**src/rtl/axi_helper.sv**
```systemverilog
// axi_helper: shared AXI4 types and helpers for the burst manager slice.
//   resp_t      - AXI xRESP encodings
//   burst_t     - AxBURST encodings (FIXED/INCR/WRAP)
//   wr_state_t  - write engine states
//   rd_state_t  - read engine states
//   axsize()    - AxSIZE for a given data width
//   cmd_illegal - length / 4 KB page-crossing legality check for a burst
package axi_helper;

    typedef enum logic [1:0] {
        RESP_OKAY   = 2'b00,
        RESP_EXOKAY = 2'b01,
        RESP_SLVERR = 2'b10,
        RESP_DECERR = 2'b11
    } resp_t;

    localparam logic [1:0] DECERR = 2'b11;

    typedef enum logic [1:0] {
        BURST_FIXED = 2'b00,
        BURST_INCR  = 2'b01,
        BURST_WRAP  = 2'b10
    } burst_t;

    typedef enum logic [1:0] {
        W_IDLE,
        W_ADDR,
        W_DATA,
        W_RESP
    } wr_state_t;

    // R_ERR emits the single DECERR beat for a rejected read command.
    typedef enum logic [1:0] {
        R_IDLE,
        R_ADDR,
        R_DATA,
        R_ERR
    } rd_state_t;

    function automatic logic [2:0] axsize(input int unsigned data_w);
        return 3'($clog2(data_w / 8));
    endfunction

    // page_off is the aligned start address within its 4 KB page. The burst
    // is legal when its last byte still lies inside the same page, so the
    // end offset may equal 4096 exactly.
    function automatic logic cmd_illegal(input logic [11:0]   page_off,
                                         input logic [7:0]    len,
                                         input logic [2:0]    size,
                                         input int unsigned   max_beats);
        logic [16:0] beats;
        logic [16:0] span_end;
        beats    = {9'd0, len} + 17'd1;
        span_end = {5'd0, page_off} + (beats << size);
        return (32'(beats) > max_beats) || (span_end > 17'h1000);
    endfunction

endpackage

```
**src/rtl/beat_counter.sv**
```systemverilog
// beat_counter: per-burst beat counter.
//   clk, rst_n - clock, asynchronous active-low reset
//   clear      - restart counting at zero (command accept)
//   incr       - one beat transferred
//   len        - burst length minus one
//   last       - current beat is the final beat of the burst
module beat_counter (
    input  logic       clk,
    input  logic       rst_n,
    input  logic       clear,
    input  logic       incr,
    input  logic [7:0] len,
    output logic       last
);

    logic [7:0] count;

    always_ff @(posedge clk or negedge rst_n) begin
        if (!rst_n) begin
            count <= '0;
        end else if (clear) begin
            count <= '0;
        end else if (incr) begin
            count <= count + 8'd1;
        end
    end

    assign last = (count == len);

endmodule

```
**src/rtl/axi_burst_manager.sv**
```systemverilog
// axi_burst_manager: AXI4 INCR burst manager with independent write and read
// engines driven by a simple local command/data interface.
//   ACLK, ARESETn                      - clock, asynchronous active-low reset
//   wr_req_*, wr_addr, wr_len          - write burst command (len = beats-1)
//   wr_data_*, wr_data                 - write beat stream (passes to W)
//   wr_done, wr_resp                   - one-cycle completion pulse + BRESP
//   rd_req_*, rd_addr, rd_len          - read burst command
//   rd_valid/ready, rd_data/resp/last  - read beat stream (passes from R)
//   AW*/W*/B*/AR*/R*                   - AXI4 manager interface
// Commands that exceed MAX_BEATS or cross a 4 KB page are accepted but
// answered locally with DECERR and never reach the bus.
module axi_burst_manager
    import axi_helper::*;
#(
    parameter int unsigned DATA_W    = 32,
    parameter int unsigned ADDR_W    = 32,
    parameter int unsigned MAX_BEATS = 16
) (
    input  logic                ACLK,
    input  logic                ARESETn,

    input  logic                wr_req_valid,
    output logic                wr_req_ready,
    input  logic [ADDR_W-1:0]   wr_addr,
    input  logic [7:0]          wr_len,
    input  logic                wr_data_valid,
    output logic                wr_data_ready,
    input  logic [DATA_W-1:0]   wr_data,
    output logic                wr_done,
    output logic [1:0]          wr_resp,

    input  logic                rd_req_valid,
    output logic                rd_req_ready,
    input  logic [ADDR_W-1:0]   rd_addr,
    input  logic [7:0]          rd_len,
    output logic                rd_valid,
    input  logic                rd_ready,
    output logic [DATA_W-1:0]   rd_data,
    output logic [1:0]          rd_resp,
    output logic                rd_last,

    output logic [ADDR_W-1:0]   AWADDR,
    output logic [7:0]          AWLEN,
    output logic [2:0]          AWSIZE,
    output logic [1:0]          AWBURST,
    output logic                AWVALID,
    input  logic                AWREADY,

    output logic [DATA_W-1:0]   WDATA,
    output logic [DATA_W/8-1:0] WSTRB,
    output logic                WLAST,
    output logic                WVALID,
    input  logic                WREADY,

    input  logic [1:0]          BRESP,
    input  logic                BVALID,
    output logic                BREADY,

    output logic [ADDR_W-1:0]   ARADDR,
    output logic [7:0]          ARLEN,
    output logic [2:0]          ARSIZE,
    output logic [1:0]          ARBURST,
    output logic                ARVALID,
    input  logic                ARREADY,

    input  logic [DATA_W-1:0]   RDATA,
    input  logic [1:0]          RRESP,
    input  logic                RLAST,
    input  logic                RVALID,
    output logic                RREADY
);

    localparam int unsigned        STRB_W     = DATA_W / 8;
    localparam logic [2:0]         AXSIZE     = axsize(DATA_W);
    localparam logic [ADDR_W-1:0]  ALIGN_MASK = ~ADDR_W'(STRB_W - 1);

    // ------------------------------------------------------------------
    // Write engine
    // ------------------------------------------------------------------
    wr_state_t          wr_state, wr_next;
    logic [ADDR_W-1:0]  wr_addr_q;
    logic [7:0]         wr_len_q;
    logic [ADDR_W-1:0]  wr_addr_al;
    logic               wr_illegal;
    logic               wr_accept;
    logic               w_hs;
    logic               wr_last_beat;

    assign wr_addr_al = wr_addr & ALIGN_MASK;
    assign wr_illegal = cmd_illegal(wr_addr_al[11:0], wr_len, AXSIZE, MAX_BEATS);
    assign wr_accept  = (wr_state == W_IDLE) && wr_req_valid;
    assign w_hs       = (wr_state == W_DATA) && wr_data_valid && WREADY;

    beat_counter u_wr_cnt (
        .clk   (ACLK),
        .rst_n (ARESETn),
        .clear (wr_accept),
        .incr  (w_hs),
        .len   (wr_len_q),
        .last  (wr_last_beat)
    );

    always_ff @(posedge ACLK or negedge ARESETn) begin
        if (!ARESETn) begin
            wr_state  <= W_IDLE;
            wr_addr_q <= '0;
            wr_len_q  <= '0;
            wr_done   <= 1'b0;
            wr_resp   <= '0;
        end else begin
            wr_state <= wr_next;
            wr_done  <= 1'b0;
            if (wr_accept) begin
                wr_addr_q <= wr_addr_al;
                wr_len_q  <= wr_len;
                // Rejected commands complete locally; the engine stays idle.
                if (wr_illegal) begin
                    wr_done <= 1'b1;
                    wr_resp <= DECERR;
                end
            end
            if ((wr_state == W_RESP) && BVALID) begin
                wr_done <= 1'b1;
                wr_resp <= BRESP;
            end
        end
    end

    always_comb begin
        wr_next       = wr_state;
        wr_req_ready  = 1'b0;
        AWVALID       = 1'b0;
        WVALID        = 1'b0;
        WLAST         = 1'b0;
        wr_data_ready = 1'b0;
        BREADY        = 1'b0;
        case (wr_state)
            W_IDLE: begin
                wr_req_ready = 1'b1;
                if (wr_req_valid && !wr_illegal) begin
                    wr_next = W_ADDR;
                end
            end
            W_ADDR: begin
                AWVALID = 1'b1;
                if (AWREADY) begin
                    wr_next = W_DATA;
                end
            end
            W_DATA: begin
                WVALID        = wr_data_valid;
                wr_data_ready = WREADY;
                WLAST         = wr_last_beat;
                if (w_hs && wr_last_beat) begin
                    wr_next = W_RESP;
                end
            end
            W_RESP: begin
                BREADY = 1'b1;
                if (BVALID) begin
                    wr_next = W_IDLE;
                end
            end
            default: wr_next = W_IDLE;
        endcase
    end

    assign AWADDR  = wr_addr_q;
    assign AWLEN   = wr_len_q;
    assign AWSIZE  = AXSIZE;
    assign AWBURST = BURST_INCR;
    assign WDATA   = wr_data;
    assign WSTRB   = '1;

    // ------------------------------------------------------------------
    // Read engine
    // ------------------------------------------------------------------
    rd_state_t          rd_state, rd_next;
    logic [ADDR_W-1:0]  rd_addr_q;
    logic [7:0]         rd_len_q;
    logic [ADDR_W-1:0]  rd_addr_al;
    logic               rd_illegal;
    logic               rd_accept;
    logic               r_hs;
    logic               rd_last_beat;
    logic               rd_err_q;
    logic               r_mismatch;

    assign rd_addr_al = rd_addr & ALIGN_MASK;
    assign rd_illegal = cmd_illegal(rd_addr_al[11:0], rd_len, AXSIZE, MAX_BEATS);
    assign rd_accept  = (rd_state == R_IDLE) && rd_req_valid;
    assign r_hs       = (rd_state == R_DATA) && RVALID && rd_ready;
    // Subordinate's RLAST disagrees with our own beat count.
    assign r_mismatch = (RLAST != rd_last_beat);

    beat_counter u_rd_cnt (
        .clk   (ACLK),
        .rst_n (ARESETn),
        .clear (rd_accept),
        .incr  (r_hs),
        .len   (rd_len_q),
        .last  (rd_last_beat)
    );

    always_ff @(posedge ACLK or negedge ARESETn) begin
        if (!ARESETn) begin
            rd_state  <= R_IDLE;
            rd_addr_q <= '0;
            rd_len_q  <= '0;
            rd_err_q  <= 1'b0;
        end else begin
            rd_state <= rd_next;
            if (rd_accept) begin
                rd_addr_q <= rd_addr_al;
                rd_len_q  <= rd_len;
                rd_err_q  <= 1'b0;
            end else if (r_hs && r_mismatch) begin
                rd_err_q <= 1'b1;
            end
        end
    end

    always_comb begin
        rd_next      = rd_state;
        rd_req_ready = 1'b0;
        ARVALID      = 1'b0;
        RREADY       = 1'b0;
        rd_valid     = 1'b0;
        rd_data      = '0;
        rd_resp      = RESP_OKAY;
        rd_last      = 1'b0;
        case (rd_state)
            R_IDLE: begin
                rd_req_ready = 1'b1;
                if (rd_req_valid) begin
                    rd_next = rd_illegal ? R_ERR : R_ADDR;
                end
            end
            R_ADDR: begin
                ARVALID = 1'b1;
                if (ARREADY) begin
                    rd_next = R_DATA;
                end
            end
            R_DATA: begin
                rd_valid = RVALID;
                RREADY   = rd_ready;
                rd_data  = RDATA;
                rd_last  = RLAST;
                // Error flag covers the offending beat itself and any after it.
                rd_resp  = (rd_err_q || r_mismatch) ? RESP_SLVERR : RRESP;
                if (r_hs && RLAST) begin
                    rd_next = R_IDLE;
                end
            end
            R_ERR: begin
                rd_valid = 1'b1;
                rd_last  = 1'b1;
                rd_resp  = DECERR;
                if (rd_ready) begin
                    rd_next = R_IDLE;
                end
            end
            default: rd_next = R_IDLE;
        endcase
    end

    assign ARADDR  = rd_addr_q;
    assign ARLEN   = rd_len_q;
    assign ARSIZE  = AXSIZE;
    assign ARBURST = BURST_INCR;

endmodule

```
**config.mk**
```make
export PLATFORM = ihp-sg13g2
export DESIGN_NAME = axi_burst_manager
export DESIGN_NICKNAME = d
export VERILOG_FILES = /design/src/rtl/axi_helper.sv /design/src/rtl/beat_counter.sv /design/src/rtl/axi_burst_manager.sv
export SDC_FILE = /design/constraint.sdc
export NUM_CORES = 1
export LEC_CHECK = 0
export BUFFER_PORTS_ARGS = -buffer_cell sg13g2_buf_2
export CORE_MARGIN = 24
export CORE_UTILIZATION = 43
export DETAILED_ROUTE_END_ITERATION = 16
export PLACE_DENSITY_LB_ADDON = 0.08
export SLEW_MARGIN = 0
export SYNTH_ARGS = -nofsm -noshare
export SYNTH_HDL_FRONTEND = slang
export SYNTH_SLANG_ARGS = --single-unit
```
**constraint.sdc**
```tcl
create_clock -name ACLK -period 2 [get_ports ACLK]
set_input_delay 0.2 -clock ACLK [delete_from_list [all_inputs] [get_ports ACLK]]
set_output_delay 0.2 -clock ACLK [all_outputs]
set_load 0.02 [all_outputs]
```
==> results of run 1 <==
[state kept, by name, summed over array words and instances, names as in the netlist]
signal / count
ARADDR: 30
ARLEN: 8
AWADDR: 30
AWLEN: 8
rd_err_q: 1
rd_state: 2
u_rd_cnt.count: 8
u_wr_cnt.count: 8
wr_done: 1
wr_resp: 2
wr_state: 2
[cell usage in the layout, fill, tap and decap left out, types with 17 or more instances in the layout]
cell type          n
sg13g2_buf_1      39
sg13g2_xnor2_1    29
sg13g2_and2_1     42
sg13g2_dfrbpq_1  100
sg13g2_o21ai_1    19
sg13g2_xor2_1     17
sg13g2_a21oi_1    19
sg13g2_mux2_1     73
sg13g2_inv_1      22
sg13g2_nand2_1    25
sg13g2_buf_2     249
sg13g2_nor2_1     43
[worst paths after layout]
kind,start,to
worst max-delay path,ARLEN[3]$_DFFE_PN0P_,rd_resp[0]
worst min-delay path,rd_ready,rd_state[0]$_DFFE_PN0P_
worst max register to register,wr_state[1]$_DFFE_PN0P_,u_wr_cnt.count[7]$_DFFE_PN0P_
worst min register to register,ARADDR[4]$_DFFE_PN0P_,ARADDR[4]$_DFFE_PN0P_
max in group asynchronous,ARESETn,ARLEN[5]$_DFFE_PN0P_
min in group asynchronous,ARESETn,ARADDR[5]$_DFFE_PN0P_
[worst reg2reg max path: stages (launching register included)]
cell	delay [ns]
sg13g2_dfrbpq_1	0.24
sg13g2_nor2b_2	0.16
sg13g2_and3_1	0.20
sg13g2_nand3_1	0.14
sg13g2_nor2_1	0.12
sg13g2_and2_1	0.16
sg13g2_nand4_1	0.15
sg13g2_xor2_1	0.12
sg13g2_nor2_1	0.05
[per-stage QoR]
stage	area (sq um)	hold slack, ns	setup WS [ns]	cells	util, %
2_1_floorplan	10280	0.2809	0.6084	578	-
3_3_place_gp	11910	0.2733	0.3298	778	51.30
3_5_place_dp	11910	0.2773	0.3014	778	51.30
4_1_cts	12730	0.05854	0.3384	807	54.80
5_1_grt	12730	0.06324	0.1578	807	54.80
6_report	12730	0.08208	0.3811	807	54.80
[layout make-up]
class                           instances  area, sq um
Fill cell                            1287        10500
Sequential cell                       100         4899
Multi-Input combinational cell        361         4273
Timing Repair Buffer                  289         2556
Clock buffer                           17        749.3
Tie cell                               18        130.6
Clock inverter                         12        65.32
Inverter                               10        54.43
[where the power goes]
| group | switching, mW | internal [mW] | total (mW) |
|---|---|---|---|
| Sequential | 0.345 | 3.84 | 4.18 |
| Combinational | 1.50 | 1.34 | 2.84 |
| Clock | 0.605 | 1.21 | 1.82 |
[per-layer routing]
| metal | routed length (microns) | up-vias | share of wire [%] | global-route usage (%) |
|---|---|---|---|---|
| Metal5 | 0 | - | 0 | 0 |
| Metal4 | 630 | 0 | 2.4 | 0.5416 |
| Metal3 | 11580 | 102 | 44 | 13.28 |
| Metal2 | 14410 | 2072 | 54 | 21.44 |
| Metal1 | - | 2389 | - | - |
[cells by family (layout without fill, tap and decap cells)]
family | Yosys count | in the layout | synth area share (%)
DFF | 100 | 100 | 48.20
xor gates and xnor gates | 46 | 46 | 6.569
and+or+nand+nor | 183 | 183 | 16.35
muxes | 74 | 74 | 13.23
buffers and inverters | 99 | 328 | 9.622
AOI/OAI and AO/OA | 58 | 58 | 5.889
other | 2 | 18 | 0.1428
==> flow_metrics.py, run 1 <==
metrics = {
    "run_status": {
        "status": "complete, but fails checks",
        "failed_checks": "fanout limit",
    },
    "global_routing": {
        "grt_usage_pct": 8.582,
        "grt_max_degree": 17,
        "wire_length_of_the_first_global_routing_pass_mm": 38.75,
        "grt_overflow_total": 0,
        "grt_pass1_vias": 4831,
        "antenna_violations_before_repair": 0,
    },
    "critical_path": {
        "critPathBufInv": 1,
        "worst_path_most_repeated_cell": "sg13g2_nor2_1",
        "worst_setup_ep_type": "output pin",
        "timing.critical_path.max_delay_family": "simple AND/OR/NAND/NOR gates",
        "reg2reg_depth": 8,
        "critical_path.max_stage_delay_ns": 0.21,
        "cp_cell_sequence": "xor2_1 > nor4_1 > nand2_1 > xnor2_1 > nor2_1 > a21oi_1 > nor2_1 > buf_2",
        "worst_ep_arrival_time_ns": 1.42,
        "cp_depth": 8,
        "crit_path_max_fo": 3,
        "crit_required_ns": 1.80,
        "worst_setup_path_start_kind": "flip-flop",
        "worst_case_register_to_register_setup_slack_ns": 0.54,
        "worst-setup-path-type": "reg2out",
        "worst_path_cell_with_the_longest_stage_delay": "sg13g2_dfrbpq_1",
    },
    "synthesis": {
        "ys_types": 40,
        "synth_largest_area_cell": "sg13g2_dfrbpq_1",
        "post_synth_instance_area_sq_um": 10160,
        "synth_area_leaders": "sg13g2_dfrbpq_1, sg13g2_mux2_1, sg13g2_buf_1",
        "ys_warn_count": 1,
        "syn_area_per_cell_sq_um": 18.09,
        "synthesis.instances": 562,
        "count_leader_synth": "sg13g2_dfrbpq_1",
        "synthDominantCellAreaShare_pct": 48.20,
        "postSynth.topFlopCell": "sg13g2_dfrbpq_1",
        "seq_area_frac_synth_pct": 48.20,
        "synth-seq-cells": 100,
        "synth.top_cells.by_count": "sg13g2_dfrbpq_1, sg13g2_mux2_1, sg13g2_buf_1",
    },
    "routing": {
        "avgViaCountPerCell": 5.654,
        "first_pass_iters": 4,
        "drtIter0Drc": 278,
        "drc": 0,
        "antenna_left": 0,
        "detail_route.wl_per_cell_microns": 32.98,
        "routed_wirelength_mm": 26.62,
        "dr_total_vias": 4563,
    },
    "die": {
        "die_width_microns": 201.7,
        "dieHeight_microns": 201.7,
        "num_io_pins": 334,
        "die-area_sq_um": 40700,
        "tap-cell-count": 0,
        "num_rows": 40,
        "core-area_sq_um": 23220,
        "floorplan.initialDensity_pct": 43.77,
    },
    "power": {
        "max-vdd-ir-drop_v": 0.007338,
        "pwr_density_cell_nw_per_um2": 695.0,
        "power.leakage_nw": 743.2,
        "totalPowerFinal_mw": 8.845,
    },
    "placed_design": {
        "io_buffer_count": 247,
        "gp_congestion": 0.6814,
        "detailedPlacementHpwl_mm": 22.72,
    },
    "clock_tree": {
        "clk_pin_slew_ns": 0.03,
        "cts.hold.buffers_added": 0,
        "clock_tree.htree_level_count": 4,
        "cts.sink_count": 100,
        "cts_resized": 0,
        "cts_buffers": 17,
        "tritoncts": "done",
        "clk_root_buf": "sg13g2_buf_8",
        "clock_tree.buffer_depth": 2,
        "clkLatencyLatePin_ns": 0.30,
        "cts_setup_buffers": 0,
    },
    "sta": {
        "rsz0062_at_grt": "no",
        "timing.setup.tns_ns": 0,
        "finalSetupViolations": 0,
        "fanout_violations": 1,
        "relSlewSlack_pct": 87.39,
        "finalCritPeriodShare_pct": 80.95,
        "number_of_failing_hold_endpoints_at_the_final_stage": 0,
        "skew_ns": 0.002822,
        "final_period_minus_worst_setup_slack_ns": 1.619,
        "report.final.slew_viol_count": 0,
        "timing_worst_slew_pin_value_ns": 0.3162,
        "achievable-frequency_mhz": 617.7,
    },
    "final_layout": {
        "nets": 957,
        "area_growth_syn_to_layout_pct": 25.22,
        "drive_gt1_share_pct": 34.57,
        "insertedDiodeCount": 0,
    },
    "flow_run": {
        "maxCapViolCount": 0,
    },
    "hold_path": {
        "hold_path_class": "in2reg",
        "worstHoldPathCells": 2,
    },
}
Note: power is estimated with default switching activity, not from simulation.
==> run 2: changes to the inputs <==
ABC_AREA = 1   (was not set)
clock period = 1.6 ns   (was 2 ns; I/O delays follow)
==> flow_metrics.py, run 2 <==
metrics = {
    "placed_design": {
        "detailedPlacementHpwl_mm": 21.88,
        "io_buffer_count": 247,
        "gp_congestion": 0.6663,
    },
    "critical_path": {
        "critical_path.max_stage_delay_ns": 0.20,
        "cp_cell_sequence": "inv_1 > nand2_1 > o21ai_1 > nor4_2 > nand4_1 > xnor2_1 > nand2_2 > o21ai_1 > buf_2",
        "timing.critical_path.max_delay_family": "simple AND/OR/NAND/NOR gates",
        "reg2reg_depth": 16,
        "worst_setup_ep_type": "output pin",
        "crit_required_ns": 1.44,
        "worst_ep_arrival_time_ns": 1.40,
        "worst_setup_path_start_kind": "flip-flop",
        "critPathBufInv": 2,
        "worst_case_register_to_register_setup_slack_ns": 0.13,
        "worst-setup-path-type": "reg2out",
        "worst_path_cell_with_the_longest_stage_delay": "sg13g2_dfrbpq_1",
        "crit_path_max_fo": 3,
        "worst_path_most_repeated_cell": "sg13g2_o21ai_1",
        "cp_depth": 9,
    },
    "sta": {
        "timing_worst_slew_pin_value_ns": 0.2975,
        "timing.setup.tns_ns": 0,
        "finalSetupViolations": 0,
        "skew_ns": 0.01739,
        "relSlewSlack_pct": 88.14,
        "finalCritPeriodShare_pct": 97.61,
        "rsz0062_at_grt": "yes",
        "fanout_violations": 1,
        "number_of_failing_hold_endpoints_at_the_final_stage": 0,
        "final_period_minus_worst_setup_slack_ns": 1.562,
        "report.final.slew_viol_count": 0,
        "achievable-frequency_mhz": 640.3,
    },
    "power": {
        "totalPowerFinal_mw": 11.36,
        "power.leakage_nw": 657.5,
        "max-vdd-ir-drop_v": 0.008589,
        "pwr_density_cell_nw_per_um2": 859.5,
    },
    "routing": {
        "detail_route.wl_per_cell_microns": 27.84,
        "antenna_left": 0,
        "drtIter0Drc": 163,
        "avgViaCountPerCell": 5.238,
        "routed_wirelength_mm": 25.53,
        "dr_total_vias": 4803,
        "first_pass_iters": 4,
        "drc": 0,
    },
    "synthesis": {
        "mux_cell_area_share_after_synthesis_pct": 9.229,
        "synth.top_cells.by_count": "sg13g2_dfrbpq_1, sg13g2_nand2_1, sg13g2_buf_1",
        "count_leader_synth": "sg13g2_dfrbpq_1",
        "synthDominantCellAreaShare_pct": 49.84,
        "synth_largest_area_cell": "sg13g2_dfrbpq_1",
        "synthesis.instances": 614,
        "ys_warn_count": 1,
        "postSynth.topFlopCell": "sg13g2_dfrbpq_1",
        "seq_area_frac_synth_pct": 49.84,
        "synthSimpleGateAreaFrac_pct": 19.68,
        "complex_gate_fraction_of_the_synthesized_area_pct": 5.443,
        "post_synth_instance_area_sq_um": 9830,
        "ys_types": 29,
        "synth_area_leaders": "sg13g2_dfrbpq_1, sg13g2_mux2_1, sg13g2_nand2_1",
        "synth_comb_area_leader": "simple AND/OR/NAND/NOR gates",
        "synth-seq-cells": 100,
        "synth-xor-area-share_pct": 6.645,
        "syn_area_per_cell_sq_um": 16.01,
    },
    "final_layout": {
        "insertedDiodeCount": 0,
        "drive_gt1_share_pct": 37.30,
        "area_growth_syn_to_layout_pct": 34.48,
        "final_common_cell": "sg13g2_buf_2",
        "nets": 1067,
        "mostFrequentLayoutCells": "sg13g2_buf_2, sg13g2_dfrbpq_1, sg13g2_nand2_1",
    },
    "clock_tree": {
        "clock_tree.htree_level_count": 4,
        "clkLatencyLatePin_ns": 0.31,
        "clk_root_buf": "sg13g2_buf_8",
        "cts.sink_count": 100,
        "cts_buffers": 17,
        "clk_pin_slew_ns": 0.03,
        "tritoncts": "done",
        "clock_tree.buffer_depth": 2,
    },
    "die": {
        "core-area_sq_um": 22290,
        "num_io_pins": 334,
        "num_rows": 39,
        "die-area_sq_um": 39680,
        "tap-cell-count": 0,
        "die_width_microns": 199.2,
        "floorplan.initialDensity_pct": 44.10,
        "dieHeight_microns": 199.2,
    },
    "global_routing": {
        "wire_length_of_the_first_global_routing_pass_mm": 36.96,
        "grt_pass1_vias": 5096,
        "grt_usage_pct": 8.426,
        "grt_max_degree": 17,
        "antenna_violations_before_repair": 0,
        "grt_overflow_total": 0,
    },
    "run_status": {
        "status": "complete, but fails checks",
        "failed_checks": "fanout limit",
    },
    "hold_path": {
        "worstHoldPathCells": 2,
        "hold_path_class": "in2reg",
    },
    "flow_run": {
        "maxCapViolCount": 0,
    },
}
run 2: cell types whose count changed after synthesis, moves of 15 or more:
cell            before  now
sg13g2_o21ai_1      19   34
sg13g2_nor2b_1       6   39
sg13g2_inv_1        10   61
sg13g2_and2_1       42    0
sg13g2_nor3_1        5   26
sg13g2_nand2_2       0   22
sg13g2_mux2_1       73   50
sg13g2_nand2_1      25   75
run 2: metal layers:
metal	track usage [%]	routed length, microns	vias to the layer above
Metal5	0	0	-
Metal4	0.2366	334	0
Metal3	14.03	12050	85
Metal2	20.08	13140	2150
Metal1	-	-	2568
run 2: layout make-up:
class,instances,area (sq um)
repair buffers,323,2867
multi-input cells,377,4073
clock buffers,17,749.3
flip-flops and latches,100,4912
clock inverters,12,65.32
tie cells,18,130.6
fillers,1214,9070
inverters,70,422.8
run 2: cells by family after synthesis:
| family | count (synthesis) |
|---|---|
| buffers and inverters | 135 |
| AOI/OAI and AO/OA | 55 |
| other | 2 |
| DFF | 100 |
| and+or+nand+nor | 227 |
| muxes | 50 |
| xor gates and xnor gates | 45 |
run 2: repair_timing:
| item | CTS | global route |
|---|---|---|
| gates resized for setup | 0 | 26 |
| endpoints found under the hold margin | 0 | 3 |
| setup buffers | 0 | 2 |
| endpoints found under the setup margin | 0 | 15 |
| hold buffers | 0 | 3 |
run 2: metrics by stage:
stage               instance area [sq um]  hold WS [ns]  utilization, %  setup WS, ns  std cells
CTS                                 13080       0.02054           58.67       0.02376        912
global route                        13220      0.005076           59.31       -0.1029        917
finish                              13220       0.04894           59.31       0.03826        917
global placement                    12260        0.2782           55.01      -0.05521        883
floorplan                            9947        0.2376               -       0.05518        630
detailed placement                  12260        0.2820           55.01       -0.1038        883
run 2: path summary, 6_finish.rpt:
check / start / endpoint
setup / recovery: u_rd_cnt.count[4]$_DFFE_PN0P_ / rd_resp[0]
hold / removal: rd_addr[25] / ARADDR[25]$_DFFE_PN0P_
setup reg to reg: rd_state[1]$_DFFE_PN0P_ / u_rd_cnt.count[7]$_DFFE_PN0P_
hold reg to reg: ARADDR[3]$_DFFE_PN0P_ / ARADDR[3]$_DFFE_PN0P_
max in group asynchronous: ARESETn / AWADDR[11]$_DFFE_PN0P_
min in group asynchronous: ARESETn / u_wr_cnt.count[4]$_DFFE_PN0P_
run 2: report_power, final:
group	internal, mW	switching (mW)
clock network	1.52	0.751
logic	1.66	2.13
registers	4.87	0.435
total	8.04	3.32
==> run 3: changes to the inputs <==
ABC_AREA = not set   (was 1)
GPL_ROUTABILITY_DRIVEN = 0   (was not set)
PLACE_DENSITY = 0.76   (was not set)
PLACE_DENSITY_LB_ADDON = not set   (was 0.08)
==> flow_metrics.py, run 3 (synthesized netlist as in run 1, its figures left out) <==
metrics = {
    "hold_path": {
        "worstHoldPathCells": 2,
        "worst_min_delay_path_startpoint": "rd_ready",
        "hold_path_class": "in2reg",
        "min_to": "rd_state[0]$_DFFE_PN0P_",
    },
    "sta": {
        "relSlewSlack_pct": 86.30,
        "fanout_violations": 1,
        "number_of_failing_hold_endpoints_at_the_final_stage": 0,
        "timing_worst_slew_pin_value_ns": 0.3436,
        "finalHoldWorstSlack_ns": 0.03772,
        "achievable-frequency_mhz": 656.0,
        "finalCritPeriodShare_pct": 95.27,
        "finalSetupViolations": 0,
        "final_period_minus_worst_setup_slack_ns": 1.524,
        "skew_ns": 0.02479,
        "report.final.slew_viol_count": 0,
    },
    "run_status": {
        "failed_checks": "fanout limit",
        "status": "complete, but fails checks",
    },
    "critical_path": {
        "critical_path.max_stage_delay_ns": 0.21,
        "crit-reg2reg-launch": "wr_state[1]$_DFFE_PN0P_",
        "cp_cell_sequence": "xor2_1 > nor4_1 > nand2_1 > xnor2_1 > nor2_2 > a21oi_1 > nor2_1 > buf_2",
        "worst_setup_ep_type": "output pin",
        "worst_case_register_to_register_setup_slack_ns": 0.15,
        "reg2reg_depth": 8,
        "crit_path_max_fo": 4,
        "worst_path_cell_with_the_longest_stage_delay": "sg13g2_dfrbpq_1",
        "worst_ep_arrival_time_ns": 1.36,
        "crit_required_ns": 1.44,
        "worst_setup_path_start_kind": "flip-flop",
        "worst-setup-path-type": "reg2out",
        "crit-reg2reg-capture": "u_wr_cnt.count[7]$_DFFE_PN0P_",
    },
    "global_routing": {
        "grt_max_degree": 17,
        "antenna_violations_before_repair": 0,
        "grt_overflow_total": 0,
        "grt_usage_pct": 8.049,
        "grt_pass1_vias": 4848,
        "wire_length_of_the_first_global_routing_pass_mm": 36.84,
    },
    "final_layout": {
        "mostFrequentLayoutCells": "sg13g2_buf_2, sg13g2_dfrbpq_1, sg13g2_mux2_1",
        "area_growth_syn_to_layout_pct": 28.97,
        "fin_util_pct": 56.45,
        "nets": 981,
        "insertedDiodeCount": 0,
        "nFillCells": 1218,
        "drive_gt1_share_pct": 35.14,
        "finalNonFillerCells": 831,
        "final_common_cell": "sg13g2_buf_2",
    },
    "die": {
        "floorplan.initialDensity_pct": 43.77,
        "num_io_pins": 334,
        "dieHeight_microns": 201.7,
        "num_rows": 40,
        "die-area_sq_um": 40700,
        "tap-cell-count": 0,
        "die_width_microns": 201.7,
        "core-area_sq_um": 23220,
    },
    "flow_run": {
        "maxCapViolCount": 0,
    },
    "routing": {
        "dr_total_vias": 4628,
        "drtIter0Drc": 165,
        "avgViaCountPerCell": 5.569,
        "first_pass_iters": 4,
        "detail_route.wl_per_cell_microns": 30.80,
        "routed_wirelength_mm": 25.60,
        "drc": 0,
        "antenna_left": 0,
    },
    "clock_tree": {
        "clock_tree.buffer_depth": 2,
        "clkLatencyLatePin_ns": 0.30,
        "tritoncts": "done",
        "clk_root_buf": "sg13g2_buf_8",
        "cts_buffers": 17,
        "cts.sink_count": 100,
        "clock_tree.htree_level_count": 4,
        "clk_pin_slew_ns": 0.03,
    },
    "power": {
        "max-vdd-ir-drop_v": 0.005568,
        "power.leakage_nw": 737.0,
        "pwr_density_cell_nw_per_um2": 855.3,
        "totalPowerFinal_mw": 11.21,
    },
    "placed_design": {
        "io_buffer_count": 247,
        "post-place-cells": 786,
        "detailedPlacementHpwl_mm": 21.58,
    },
}
-- run 3: per-stage QoR --
stage               setup TNS, ns  setup slack [ns]  area, sq um
floorplan                       0            0.2133        10280
global placement                0           0.04575        12050
detailed placement              0           0.02089        12050
CTS                             0           0.03268        12880
global route             -0.01237          -0.01237        13110
finish                          0           0.07572        13110
-- run 3: worst max path at each step --
| stage | start | endpoint | cells past startpoint |
|---|---|---|---|
| 4_1_cts | u_rd_cnt.count[5]$_DFFE_PN0P_ | rd_resp[0] | 8 |
| 3_5_place_dp | wr_len[0] | wr_done$_DFF_PN0_ | 9 |
| 2_1_floorplan | rd_state[1]$_DFFE_PN0P_ | u_rd_cnt.count[7]$_DFFE_PN0P_ | 11 |
| 5_1_grt | ARLEN[1]$_DFFE_PN0P_ | rd_resp[0] | 8 |
| 3_3_place_gp | wr_len[0] | wr_resp[1]$_DFFE_PN0P_ | 9 |
| 6_report | u_rd_cnt.count[3]$_DFFE_PN0P_ | rd_resp[0] | 8 |
-- run 3: what timing repair did --
item,in CTS,in global routing
pin swaps,0,1
hold endpoints to repair,0,11
hold buffers,0,11
endpoints found under the setup margin,8,11
resized for setup,3,4
setup buffers,0,5
cloned,0,0
-- run 3: critical path: cells and delay by family, from the launching register on --
family                    cells  cell delay [ns]
AOI/OAI and AO/OA             1             0.09
DFF                           1             0.21
xor gates and xnor gates      2             0.24
buffers and inverters         1             0.11
and+or+nand+nor               4             0.42
-- run 3: where the power goes --
| part | switching (mW) | internal, mW |
|---|---|---|
| Sequential | 0.446 | 4.80 |
| Combinational | 1.92 | 1.78 |
| Clock | 0.752 | 1.52 |
-- run 3: metal layers --
metal	track usage, %	wire [microns]	vias up
Metal1	-	-	2435
Metal2	18.06	12580	2076
Metal3	13.87	12250	115
Metal4	0.7434	764	2
Metal5	0	0	-
-- run 3: layout make-up --
cell class / instances / area [sq um] / area share (%)
Tie cell: 18 / 130.6 / 0.9965
Sequential cell: 100 / 4901 / 37.38
Clock inverter: 12 / 65.32 / 0.4983
Clock buffer: 17 / 749.3 / 5.716
Multi-Input combinational cell: 361 / 4287 / 32.71
Timing Repair Buffer: 313 / 2921 / 22.28
Inverter: 10 / 54.43 / 0.4152
